### config.mk
export PLATFORM = ihp-sg13g2
export DESIGN_NAME = display_scan_ctrl
export DESIGN_NICKNAME = d
export VERILOG_FILES = /design/src/rtl/display_pkg.sv /design/src/rtl/scan_slot_timer.sv /design/src/rtl/display_scan_ctrl.sv
export SDC_FILE = /design/constraint.sdc
export NUM_CORES = 1
export LEC_CHECK = 0
export BUFFER_PORTS_ARGS = -buffer_cell sg13g2_buf_2
export CAP_MARGIN = 10
export CORE_AREA = 24 24 87 90
export DETAILED_ROUTE_END_ITERATION = 16
export DIE_AREA = 0 0 111 114
export HOLD_SLACK_MARGIN = 0.12
export PLACE_DENSITY_LB_ADDON = 0.2
export SETUP_SLACK_MARGIN = 0.05
export SYNTH_ARGS = -nofsm -noshare
export SYNTH_HDL_FRONTEND = slang
export SYNTH_SLANG_ARGS = --single-unit
### constraint.sdc
create_clock -name CLK -period 0.83 [get_ports CLK]
set_input_delay 0.0415 -clock CLK [delete_from_list [all_inputs] [get_ports CLK]]
set_output_delay 0.0415 -clock CLK [all_outputs]
set_load 0.03 [all_outputs]
### src/rtl/display_pkg.sv
// Shared types and constants for the 7-segment panel scan controller.
package display_pkg;

  localparam int         NUM_DIGITS = 4;
  localparam logic [3:0] DIG_OFF_N  = 4'hF;

  typedef logic [1:0] digit_sel_t;

  typedef enum logic [1:0] {
    BLANK,
    SHOW,
    OFF
  } scan_state_t;

  // Active-low enable pattern with only the selected digit driven low.
  function automatic logic [3:0] dig_decode(input digit_sel_t s);
    logic [3:0] onehot;
    onehot = 4'b0001 << s;
    return ~onehot;
  endfunction

endpackage

### src/rtl/scan_slot_timer.sv
// Per-digit slot counter. The flags describe the slot cycle that k takes on
// at the coming clock edge, so the owner can register outputs aligned with it.
module scan_slot_timer #(
  parameter int PRESCALE     = 8,
  parameter int BLANK_CYCLES = 2
) (
  input  logic clk_i,
  input  logic rst_i,
  input  logic en_i,
  input  logic clr_i,
  output logic slot_start_o,
  output logic slot_last_o,
  output logic in_show_o
);

  localparam int             K_W    = $clog2(PRESCALE);
  localparam logic [K_W-1:0] K_LAST = K_W'(PRESCALE - 1);

  logic [K_W-1:0] k_q;
  logic [K_W-1:0] k_d;

  always_comb begin
    k_d = k_q;
    if (clr_i) begin
      k_d = '0;
    end else if (en_i) begin
      k_d = (k_q == K_LAST) ? '0 : k_q + 1'b1;
    end
  end

  always_ff @(posedge clk_i) begin
    if (rst_i) begin
      k_q <= '0;
    end else begin
      k_q <= k_d;
    end
  end

  assign slot_start_o = (k_d == '0);
  assign slot_last_o  = (k_d == K_LAST);

  generate
    if (BLANK_CYCLES == 0) begin : g_no_blank
      assign in_show_o = 1'b1;
    end else begin : g_blank
      assign in_show_o = (k_d >= K_W'(BLANK_CYCLES));
    end
  endgenerate

endmodule

### src/rtl/display_scan_ctrl.sv
// Time-multiplexed scan scheduler for the 4-digit 7-segment panel, with blanking dead-time.
// Define DISPLAY_ALERT_BLINK_EN to blink the ALERT_DIGIT image while the low-tank alert is active.
module display_scan_ctrl
  import display_pkg::*;
#(
  parameter int PRESCALE     = 8,
  parameter int BLANK_CYCLES = 2,
  parameter int BLINK_FRAMES = 2,
  parameter int ALERT_DIGIT  = 0
) (
  input  logic       CLK,
  input  logic       RST,
  input  logic       scan_en,
  input  logic       alert,
  output logic [1:0] sel,
  output logic [3:0] dig_n,
  output logic       blank,
  output logic       frame_tick
);

  localparam digit_sel_t LAST_SEL = digit_sel_t'(NUM_DIGITS - 1);

  scan_state_t state_q, state_d;
  digit_sel_t  sel_q, sel_d;
  logic [3:0]  dig_n_q, dig_n_d;
  logic        blank_q, blank_d;
  logic        tick_q, tick_d;

  logic        slot_start, slot_last, in_show;
  logic        timer_clr, sel_adv, supp_d;

  // Leaving or sitting in OFF always restarts the held digit at slot cycle 0.
  assign timer_clr = !scan_en || (state_q == OFF);

  scan_slot_timer #(
    .PRESCALE    (PRESCALE),
    .BLANK_CYCLES(BLANK_CYCLES)
  ) u_slot_timer (
    .clk_i       (CLK),
    .rst_i       (RST),
    .en_i        (scan_en),
    .clr_i       (timer_clr),
    .slot_start_o(slot_start),
    .slot_last_o (slot_last),
    .in_show_o   (in_show)
  );

  // sel only moves on a slot wrap, which is always a blanking edge.
  assign sel_adv = scan_en && (state_q != OFF) && slot_start;
  assign sel_d   = sel_adv ? ((sel_q == LAST_SEL) ? '0 : sel_q + 1'b1) : sel_q;
  assign tick_d  = scan_en && slot_last && (sel_d == LAST_SEL);

  always_comb begin
    state_d = BLANK;
    dig_n_d = DIG_OFF_N;
    blank_d = 1'b1;
    if (!scan_en) begin
      state_d = OFF;
    end else if (in_show) begin
      state_d = SHOW;
    end
    if ((state_d == SHOW) && !supp_d) begin
      dig_n_d = dig_decode(sel_d);
      blank_d = 1'b0;
    end
  end

  always_ff @(posedge CLK) begin
    if (RST) begin
      state_q <= BLANK;
      sel_q   <= '0;
      dig_n_q <= DIG_OFF_N;
      blank_q <= 1'b1;
      tick_q  <= 1'b0;
    end else begin
      state_q <= state_d;
      sel_q   <= sel_d;
      dig_n_q <= dig_n_d;
      blank_q <= blank_d;
      tick_q  <= tick_d;
    end
  end

`ifdef DISPLAY_ALERT_BLINK_EN
  localparam int              FC_W      = (BLINK_FRAMES > 1) ? $clog2(BLINK_FRAMES) : 1;
  localparam logic [FC_W-1:0] FC_LAST   = FC_W'(BLINK_FRAMES - 1);
  localparam digit_sel_t      ALERT_SEL = digit_sel_t'(ALERT_DIGIT);

  logic [FC_W-1:0] fc_q, fc_d;
  logic            phase_q, phase_d;
  logic            supp_q;

  // The suppress decision is latched at slot start and held for the whole slot.
  always_comb begin
    fc_d    = fc_q;
    phase_d = phase_q;
    supp_d  = supp_q;
    if (tick_d) begin
      if (fc_q == FC_LAST) begin
        fc_d    = '0;
        phase_d = !phase_q;
      end else begin
        fc_d = fc_q + 1'b1;
      end
    end
    if (scan_en && slot_start) begin
      supp_d = (sel_d == ALERT_SEL) && alert && phase_q;
    end
  end

  always_ff @(posedge CLK) begin
    if (RST) begin
      fc_q    <= '0;
      phase_q <= 1'b0;
      supp_q  <= 1'b0;
    end else begin
      fc_q    <= fc_d;
      phase_q <= phase_d;
      supp_q  <= supp_d;
    end
  end
`else
  logic unused_blink_cfg;

  assign supp_d           = 1'b0;
  assign unused_blink_cfg = alert ^ (ALERT_DIGIT == BLINK_FRAMES);
`endif

  assign sel        = sel_q;
  assign dig_n      = dig_n_q;
  assign blank      = blank_q;
  assign frame_tick = tick_q;

endmodule

After elaboration in Yosys (flattened, before gate mapping)
Index checks and enable logic that the tools add are counted.
{ "word_totals": {"inputBits": 4, "reg_bits": 13} }
{ "op_classes": {"order_cmp": 1, "addsub": 2, "n_mux": 8, "n_shift": 1, "eq_ne": 7, "bitwise": 2, "reduce_logical": 8} }
{ "op_table": {"columns": ["operator", "n"], "rows": [
  ["2-to-1 mux 3 bit", 3],
  ["== test 2 bit (second input constant)", 3],
  ["== test 3 bit (second input constant)", 2],
  ["2-to-1 mux 2 bit", 3],
  ["logical AND 1 bit", 4],
  ["NOT 4 bit", 1],
  ["left shift 1 x 2 -> 4 bit (first input constant)", 1],
  ["adder 3 x 1 -> 3 bit (second input constant)", 1],
  ["greater-or-equal comparator 3 x 2 -> 1 bit (second input constant)", 1],
  ["zero test 3 bit", 1],
  ["adder 2 x 1 -> 2 bit (second input constant)", 1],
  ["== test 2 x 1 -> 1 bit (second input constant)", 1],
  ["2-to-1 mux 1 bit", 2],
  ["inequality test 2 bit (second input constant)", 1],
  ["OR reduction 2 bit", 1],
  ["zero test 1 bit", 1],
  ["logical OR 1 bit", 1],
  ["NOT 1 bit", 1]
]} }

Logic depth before layout (Yosys ltp)
Gate-level depths: netlist of run 1.
{ "depth": {"word_depth": 10, "mapped_depth": 3, "ltp_nobuf": 3} }

Cells and area by module
From an unflattened synthesis of run 1, not the netlist that was laid out.
{ "unflattened": {"hier_cells": 64, "area_unflattened_um2": 1124.9} }
{ "by_module_without_submodules": {"columns": ["module", "instances", "cells_per_inst", "area_each_um2"], "rows": [
  ["display_scan_ctrl", 1, 45, 809.2],
  ["scan_slot_timer", 1, 19, 315.7]
]} }

Worst setup path after synthesis of run 1
No wires, ideal clock.
{ "synth_path": {"path_kind": "register to register", "start": "register sel_q[0] (netlist: sel[0])", "end": "register sel_q[1] (netlist: sel[1])", "period_less_slack_ps": 782, "required_time_ps": 708, "stages_incl_launch_ff": 4, "setup_ps": 122, "t_arrival_ps": 660, "slack_ps": 48, "cell_sequence": "dfrbpq_1 -> inv_1 -> nor3_2 -> mux2_1"} }
{ "synth_between": {"elab_chain_len": 3} }
{ "synth_rtl": {"columns": ["item", "line_no", "source"], "rows": [
  ["from (decl)", "display_scan_ctrl.sv:24", "digit_sel_t sel_q, sel_d;"],
  ["from (signal assigned)", "display_scan_ctrl.sv:77", "sel_q <= sel_d;"],
  ["adder 2 x 1 -> 2 bit / == test 2 bit (equally long branches)", "display_scan_ctrl.sv:50", "assign sel_d = sel_adv ? ((sel_q == LAST_SEL) ? '0 : sel_q + 1'b1) : sel_q;"],
  ["2-to-1 mux 2 bit (*) (2 in a row)", "display_scan_ctrl.sv:50", null]
]} }
Mark *: on every way between the ends. The rest lies on a longest branch, timed or not.
A chain may end at the register's enable or synchronous reset.

Final worst setup path of run 1
{ "layout_path": {"start": "register u_slot_timer.k_q[1]", "end": "register sel_q[1] (netlist: sel[1])"} }
{ "layout_between": {"elab_chain_len": 7} }
{ "layout_rtl": {"columns": ["item", "line_no", "source"], "rows": [
  ["from (decl)", "scan_slot_timer.sv:19", "logic [K_W-1:0] k_q;"],
  ["from (signal assigned)", "scan_slot_timer.sv:35", "k_q <= k_d;"],
  ["adder 3 x 1 -> 3 bit / == test 3 bit (equally long branches)", "scan_slot_timer.sv:27", "k_d = (k_q == K_LAST) ? '0 : k_q + 1'b1;"],
  ["2-to-1 mux 3 bit", "scan_slot_timer.sv:27", null],
  ["2-to-1 mux 3 bit (*)", "scan_slot_timer.sv:26", "end else if (en_i) begin"],
  ["2-to-1 mux 3 bit (*)", "scan_slot_timer.sv:24", "if (clr_i) begin"],
  ["zero test 3 bit (*)", "scan_slot_timer.sv:39", "assign slot_start_o = (k_d == '0);"],
  ["logical AND 1 bit (*)", "display_scan_ctrl.sv:49", "assign sel_adv = scan_en && (state_q != OFF) && slot_start;"],
  ["2-to-1 mux 2 bit (*)", "display_scan_ctrl.sv:50", null]
]} }
Marks and branches as above.

==> reports/results.txt, run 1 <==
Status: finished, violations left
Failing checks: setup timing
Final setup violation count: 1
Area of the multi-input gates: 316 um^2
DRT Pass-1 Iters: 2
Max-fanout violation count: 0
Post-route cell area: 1300 um^2
# Taps: 0
Die ar.: 12700 um^2
Max-Cap Viols: 0
FF-to-FF Start: u_slot_timer.k_q[1]
Layout cell share with drive strength beyond 1: 25.0%
Post-synthesis average cell area: 21.1 um^2
Critical path type: reg -> reg
Final wirelength: 1490 um
RSZ-0062 raised after global routing: yes
PwrDens: 814 nW/um^2
Total clock sinks: 13
Nets: 89
Post-synthesis register bit count: 13
Total gr overflow: 0
Post-layout minimum cycle time: 830 ps
Crit path max-delay cell type: dfrbpq_2
Die X: 111 um
Initial antenna violation count: 0
CTS tree: done
Register Area: 644 um^2
Top cell family by delay on the critical path: simple AND/OR/NAND/NOR gates
Via Count: 392
Worst-Margin Slew: 174 ps
Hold WC Path Type: in -> reg
Post-route insts no fill: 84
CTS H-tree depth: 1
Worst Hold Depth: 4
Largest net degree at the start of global routing: 9
Layout area overhead: 34.4%
Critical path data required time: 890 ps
CP max stage delay: 230 ps
Register-to-Register Path Depth: 3
Slew HR: 93.1%
Setup ws final: -0.434 ps
Fmax: 1200 MHz
Post-synthesis sequential area ratio: 65.6%
Row Count: 16
Hold path startpoint: scan_en
Clk slew on worst S/H paths: 80 ps
DRC Markers: 0
DP Area: 1200 um^2
Die Span Y: 114 um
Yosys cell types: 20
Layout Skew: 10.5 ps
Max-slew violations: 0
Worst path cell trace: nand4_1, nor3_2, mux2_1
Antenna diodes: 0
Wire per inst: 17.8 um
Total GRT Usage: 1.86%
Core Area: 3800 um^2
Lkg Pwr: 159 nW
Vias in the first global route: 415
Hold EP: u_slot_timer.k_q[2]
Starting Density: 25.5%
Layout fillers: 258
Global-route wire length before repair: 2390 um
ANT nets after route: 0
Synth warn: 1
Cells after DPL: 74
Crit path capture type: flip-flop
Finished Core Util: 34.3%
Final Hold Fails: 0
Crit path DAT: 890 ps
Skew-Pair Late Insertion Delay: 170 ps
Post-Syn Instances: 46
Commonest non-fill, non-tap cells in the layout: 14 x buf_2, 13 x tiehi, 9 x dfrbpq_1, 8 x buf_1, 6 x nand4_1
Fin crit share: 100%
Most common cell after layout, fill and taps aside: buf_2
IO Pins: 12
Worst-path maximum fanout: 5
Synthesized area: 971 um^2
CP bufs+invs: 0
Root Driver: buf_2
Max clock buf depth: 2
Worst R2R End: sel[1]
1st-iter DRT viols: 18
Vias per Instance: 4.67
Port Buf Inserts: 10
TritonCTS Buffers: 3
Post-route total power: 1.06 mW
Maximum VDD drop: 0.00419 V
Setup crit start kind: flip-flop
Pre-CTS setup slack: 4.45 ps
Flop-to-flop setup slack: -0.4 ps
GPL Wtd Cong: 0.499
## stage by stage
stage | setup TNS (ps) | hold slack [ps]
after floorplan | 0 | 94.2
after global placement | 0 | 188
final | -0.434 | 165
after global routing | -64.7 | 173
after detailed placement | 0 | 191
after CTS | 0 | 150
## area by class of cell
class / count / share of cell area, %
clock buffers: 3 / 2.09
clock inverters: 1 / 0.417
inverters: 2 / 0.834
multi-input cells: 30 / 24.2
flip-flops and latches: 13 / 49.4
tie cells: 13 / 7.23
repair buffers: 22 / 15.9
## sequential cells by signal (all words and copies together) (netlist names)
register and flops:
blank 1, u_slot_timer.k_q 3, sel 2, state_q 2, frame_tick 1, dig_n 4
## kinds of logic (layout without fill, tap and decap cells)
| family | Yosys count | count (layout) | synth area share, % |
|---|---|---|---|
| mux | 1 | 1 | 1.87 |
| xor+xnor | 2 | 2 | 2.99 |
| other cells | 1 | 13 | 0.748 |
| flops | 13 | 13 | 65.6 |
| simple gates | 24 | 24 | 24.9 |
| compound gates | 3 | 3 | 2.80 |
| buf+inv | 2 | 28 | 1.12 |
## where the power goes
group | internal [mW] | total (mW) | switching [mW]
combinational | 0.0199 | 0.0450 | 0.0251
sequential | 0.814 | 0.817 | 0.00297
clock | 0.0763 | 0.200 | 0.123
## layer usage
metal   GRT usage (%)  wire [um]  up-vias
Metal1              -          -      235
Metal2           4.24        812      157
Metal3           3.30        678        0
Metal4              0          0        0
Metal5              0          0        -
## how the worst max path moves through the flow
stage | startpoint | end | slack (ps) | cells past startpoint
after global placement | u_slot_timer.k_q[1] | sel[1] | 10 | 3
after detailed placement | u_slot_timer.k_q[1] | sel[1] | 4 | 3
after floorplan | u_slot_timer.k_q[1] | sel[1] | 50 | 3
after CTS | u_slot_timer.k_q[2] | sel[1] | 30 | 3
after global routing | u_slot_timer.k_q[2] | sel[0] | -30 | 4
final | u_slot_timer.k_q[1] | sel[1] | -0.4 | 3
## synthesized netlist by cell type, drive strengths merged
cell type,n,area share (%)
nand3,1,0.93
a21oi,2,1.9
and2,3,2.8
dfrbpq,13,66
nand4,6,6.7
inv,2,1.1
nor2,5,4.1
xnor2,2,3.0
nor4,1,1.1
nor2b,1,1.3
mux2,1,1.9
nand2b,1,0.93
or3,1,1.3
o21ai,1,0.93
tiehi,1,0.75
nor3,2,2.6
and4,1,1.5
nand2,2,1.5
## worst register-to-register path: stages (launching register included)
cell and delay, ps:
dfrbpq_2 230, nand4_1 180, nor3_2 140, mux2_1 170
## timing repair
| action | 4_1_cts | 5_1_grt |
|---|---|---|
| setup endpoints to repair | 2 | 6 |
| pin swaps | 1 | 7 |
| endpoints found under the hold margin | 5 | 0 |
| hold buffers | 3 | 0 |
| gates resized for setup | 3 | 0 |
| setup buffers | 2 | 1 |
Power figures use the tool's default switching activity.
==> run 2, diff against run 1 <==
Settings changed: REMOVE_ABC_BUFFERS set to 1.
==> reports/results.txt, run 2 (synthesis gave the netlist of run 1 again) <==
IO Pins: 12
Final wirelength: 1590 um
Worst path cell trace: nand4_1, nor3_2, mux2_1
Clk slew on worst S/H paths: 70 ps
Via Count: 418
Row Count: 16
Root Driver: buf_2
Commonest non-fill, non-tap cells in the layout: 14 x buf_2, 13 x tiehi, 11 x buf_1, 10 x dfrbpq_1, 6 x nand4_1
Vias in the first global route: 402
Worst R2R End: sel[1]
Area of the multi-input gates: 321 um^2
Maximum VDD drop: 0.00234 V
TritonCTS Buffers: 3
Finished Core Util: 35.0%
Fin crit share: 100%
Largest net degree at the start of global routing: 9
Total GRT Usage: 1.92%
Worst Hold Depth: 4
Wire per inst: 18.2 um
Fmax: 1210 MHz
Max clock buf depth: 2
Vias per Instance: 4.80
Hold slack: 182 ps
Status: complete, no violations
CP max stage delay: 220 ps
Metal3 wire len: 637 um
Core Area: 3800 um^2
ANT nets after route: 0
Setup TNS: 0 ps
DRT Pass-1 Iters: 4
Post-layout minimum cycle time: 830 ps
Hold path startpoint: scan_en
Pre-CTS setup slack: 16.6 ps
Hold WC Path Type: in -> reg
DP Wirelength: 1180 um
CTS tree: done
Hold EP: u_slot_timer.k_q[2]
Global-route wire length before repair: 2450 um
PwrDens: 803 nW/um^2
GPL Wtd Cong: 0.482
RSZ-0062 raised after global routing: yes
Flop-to-flop setup slack: 0.2 ps
Die Span Y: 114 um
Total clock sinks: 13
Final Hold Fails: 0
Nets: 92
Setup ws final: 0.240 ps
DRC Markers: 0
Register-to-Register Path Depth: 3
Starting Density: 25.5%
FF-to-FF Start: u_slot_timer.k_q[1]
Crit path capture type: flip-flop
Layout area overhead: 37.0%
Max reg flops: 4
Worst-path maximum fanout: 5
Register Area: 642 um^2
Layout Skew: 4.47 ps
DR WL Metal4: 17 um
Most common cell after layout, fill and taps aside: buf_2
Crit path max-delay cell type: dfrbpq_2
Die X: 111 um
Layout fillers: 264
Cells after DPL: 78
Metal2 wire length: 930 um
1st-iter DRT viols: 27
Total gr overflow: 0
Lkg Pwr: 156 nW
Initial antenna violation count: 0
Worst-Margin Slew: 178 ps
Post-route insts no fill: 87
Critical path type: reg -> reg
Layout cell share with drive strength beyond 1: 24.1%
Max-Cap Viols: 0
CTS H-tree depth: 1
Max-fanout violation count: 0
Crit path DAT: 900 ps
Setup crit start kind: flip-flop
Port Buf Inserts: 10
Max-slew violations: 0
Critical path data required time: 900 ps
# Taps: 0
Skew-Pair Late Insertion Delay: 170 ps
Antenna diodes: 0
Slew HR: 92.9%
Final setup violation count: 0
Die ar.: 12700 um^2
==> run 2: cell count changes in the layout (fill, tap and decap cells not counted) <==
cell      delta
a21oi_2      +1
buf_1        +3
a21oi_1      -1
dfrbpq_2     -1
dfrbpq_1     +1
==> run 2: layout make-up <==
type / count / share of cell area, %
Sequential cell: 13 / 48.3
Clock inverter: 1 / 0.409
Multi-Input combinational cell: 30 / 24.1
Tie cell: 13 / 7.09
Timing Repair Buffer: 25 / 17.2
Clock buffer: 3 / 2.05
Inverter: 2 / 0.819
==> run 2: critical path: cells and delay by family, from the launching register on <==
family,cells,cell delay [ps]
DFF,1,220
and+or+nand+nor,2,330
muxes,1,170
==> run 2: worst max-delay path by stage <==
stage | from | to | slack [ps] | depth (start not counted)
after floorplan | sel[0] | sel[1] | 50 | 3
after global placement | u_slot_timer.k_q[0] | sel[1] | 20 | 3
after detailed placement | u_slot_timer.k_q[0] | sel[1] | 20 | 3
after CTS | u_slot_timer.k_q[2] | sel[1] | 30 | 3
after global routing | u_slot_timer.k_q[1] | sel[1] | -50 | 3
final | u_slot_timer.k_q[1] | sel[1] | 0.2 | 3
==> run 2: report_power, final <==
group / switching, mW / total, mW / internal, mW
Clock: 0.126 / 0.203 / 0.0763
Combinational: 0.0267 / 0.0477 / 0.0210
Sequential: 0.00304 / 0.817 / 0.814
Total: 0.156 / 1.07 / 0.912
==> run 2: timing repair <==
action,in CTS,in global routing
setup endpoints to repair,6,7
hold buffers,3,0
pin swaps,1,3
setup buffers,0,3
hold endpoints to repair,5,0
gates resized for setup,4,0
==> run 2: per-stage QoR <==
step	instance area (um^2)	power, mW
2_1_floorplan	1060	0.854
3_3_place_gp	1220	0.870
3_5_place_dp	1220	0.870
4_1_cts	1320	1.08
5_1_grt	1330	1.11
6_report	1330	1.07
==> run 2: routing by layer <==
metal   vias to the layer above  GRT usage (%)  share of wire (%)
Metal5                        -              0                  0
Metal1                      240              -                  -
Metal2                      174           5.28                 59
Metal3                        4           2.76                 40
Metal4                        0              0                1.1
==> run 3, diff against run 2 <==
Settings changed: CTS_BUF_LIST set to sg13g2_buf_4 sg13g2_buf_8.
==> reports/results.txt, run 3 (synthesis gave the netlist of run 1 again) <==
RSZ-0062 raised after global routing: yes
Worst R2R End: sel[1]
Crit path capture type: flip-flop
IO Pins: 12
Skew-Pair Late Insertion Delay: 170 ps
Total GRT Usage: 1.88%
Hold WC Path Type: in -> reg
DRC Markers: 0
Area of the multi-input gates: 321 um^2
Vias per Instance: 4.71
Final Hold Fails: 0
Max reg flops: 4
Vias in the first global route: 415
Max-Cap Viols: 0
Final wirelength: 1510 um
Wire per inst: 17.8 um
Layout area overhead: 37.2%
Register Area: 642 um^2
Row Count: 16
Commonest non-fill, non-tap cells in the layout: 13 x tiehi, 11 x buf_2, 10 x dfrbpq_1, 9 x buf_1, 6 x nand4_1
Critical path data required time: 890 ps
Worst path cell trace: nand4_1, nor3_2, mux2_1
Register-to-Register Path Depth: 3
Flop-to-flop setup slack: 40 ps
Crit path DAT: 850 ps
CP startpoint: u_slot_timer.k_q[2]
TritonCTS Buffers: 3
Setup crit start kind: flip-flop
Via Count: 400
Worst setup path endpoint: sel[1]
1st-iter DRT viols: 25
Top cell family by delay on the critical path: simple AND/OR/NAND/NOR gates
DP Wirelength: 1180 um
Metal3 wire len: 621 um
DRT Pass-1 Iters: 4
Final setup violation count: 0
Max-fanout violation count: 0
Global-route wire length before repair: 2470 um
GPL Wtd Cong: 0.482
Layout Skew: 1.11 ps
Maximum VDD drop: 0.00239 V
Die X: 111 um
CP bufs+invs: 0
CTS tree: done
Port Buf Inserts: 10
Critical path depth: 3
Critical path type: reg -> reg
Nets: 90
Clk slew on worst S/H paths: 40 ps
Starting Density: 25.5%
DR WL Metal4: 0 um
Layout fillers: 263
# Taps: 0
Antenna diodes: 0
Total gr overflow: 0
Fin crit share: 94.7%
Metal2 wire length: 892 um
Crit path max-delay cell type: dfrbpq_2
Lkg Pwr: 157 nW
Total clock sinks: 13
FF-to-FF Start: u_slot_timer.k_q[2]
Post-route total power: 1.13 mW
Slew HR: 93.4%
Layout cell share with drive strength beyond 1: 24.7%
CTS H-tree depth: 1
Die ar.: 12700 um^2
Most common cell after layout, fill and taps aside: tiehi
Max-slew violations: 0
Initial antenna violation count: 0
Max clock buf depth: 2
Core Area: 3800 um^2
CP max stage delay: 210 ps
Fmax: 1270 MHz
Highest Signal Layer: Metal3
Hold slack: 161 ps
PwrDens: 851 nW/um^2
Largest net degree at the start of global routing: 9
Root Driver: buf_4
Worst-path maximum fanout: 5
Post-layout minimum cycle time: 786 ps
ANT nets after route: 0
Die Span Y: 114 um
Status: complete, no violations
Worst-Margin Slew: 165 ps
run 3: worst reg2reg max path, stage by stage (launching register included):
cell      delay [ps]
dfrbpq_2         210
nand4_1          180
nor3_2           110
mux2_1           180
run 3: how the worst min path moves through the flow:
stage	start	to	slack, ps	cells after the start
2_1_floorplan	RST	sel[0]	90	1
3_3_place_gp	RST	sel[0]	200	2
3_5_place_dp	RST	state_q[1]	200	2
4_1_cts	scan_en	u_slot_timer.k_q[2]	160	4
5_1_grt	scan_en	u_slot_timer.k_q[2]	200	4
6_report	scan_en	u_slot_timer.k_q[2]	160	4
run 3: what timing repair did:
item	in CTS	in global routing
pin swaps	1	0
hold buffers	3	0
setup buffers	0	0
setup endpoints to repair	6	6
hold endpoints to repair	5	0
resized for setup	4	0
run 3: per-layer routing:
layer / global-route usage [%] / up-vias
Metal1: - / 238
Metal2: 5.09 / 162
Metal3: 2.76 / 0
Metal4: 0 / 0
Metal5: 0 / -
run 3: final cells by class:
cell class              count  share of cell area (%)
flip-flops and latches     13                    48.2
multi-input cells          30                    24.1
repair buffers             23                    16.1
tie cells                  13                    7.08
clock buffers               3                    3.27
inverters                   2                   0.817
clock inverters             1                   0.409
run 3: stage by stage:
stage / instances / cell area [um^2] / util (%) / setup WS (ps) / TNS, ps
after CTS: 85 / 1330 / 35.0 / 38.1 / 0
after detailed placement: 78 / 1220 / 32.2 / 16.6 / 0
final: 85 / 1330 / 35.0 / 43.7 / 0
after floorplan: 58 / 1060 / - / 48.1 / 0
after global routing: 85 / 1330 / 35.0 / -23.2 / -34.7
after global placement: 78 / 1220 / 32.2 / 22.9 / 0
run 3: power breakdown:
group	internal, mW	switching [mW]	total (mW)
registers	0.820	0.00300	0.823
logic	0.0208	0.0263	0.0471
clock network	0.137	0.126	0.263
total	0.978	0.156	1.13
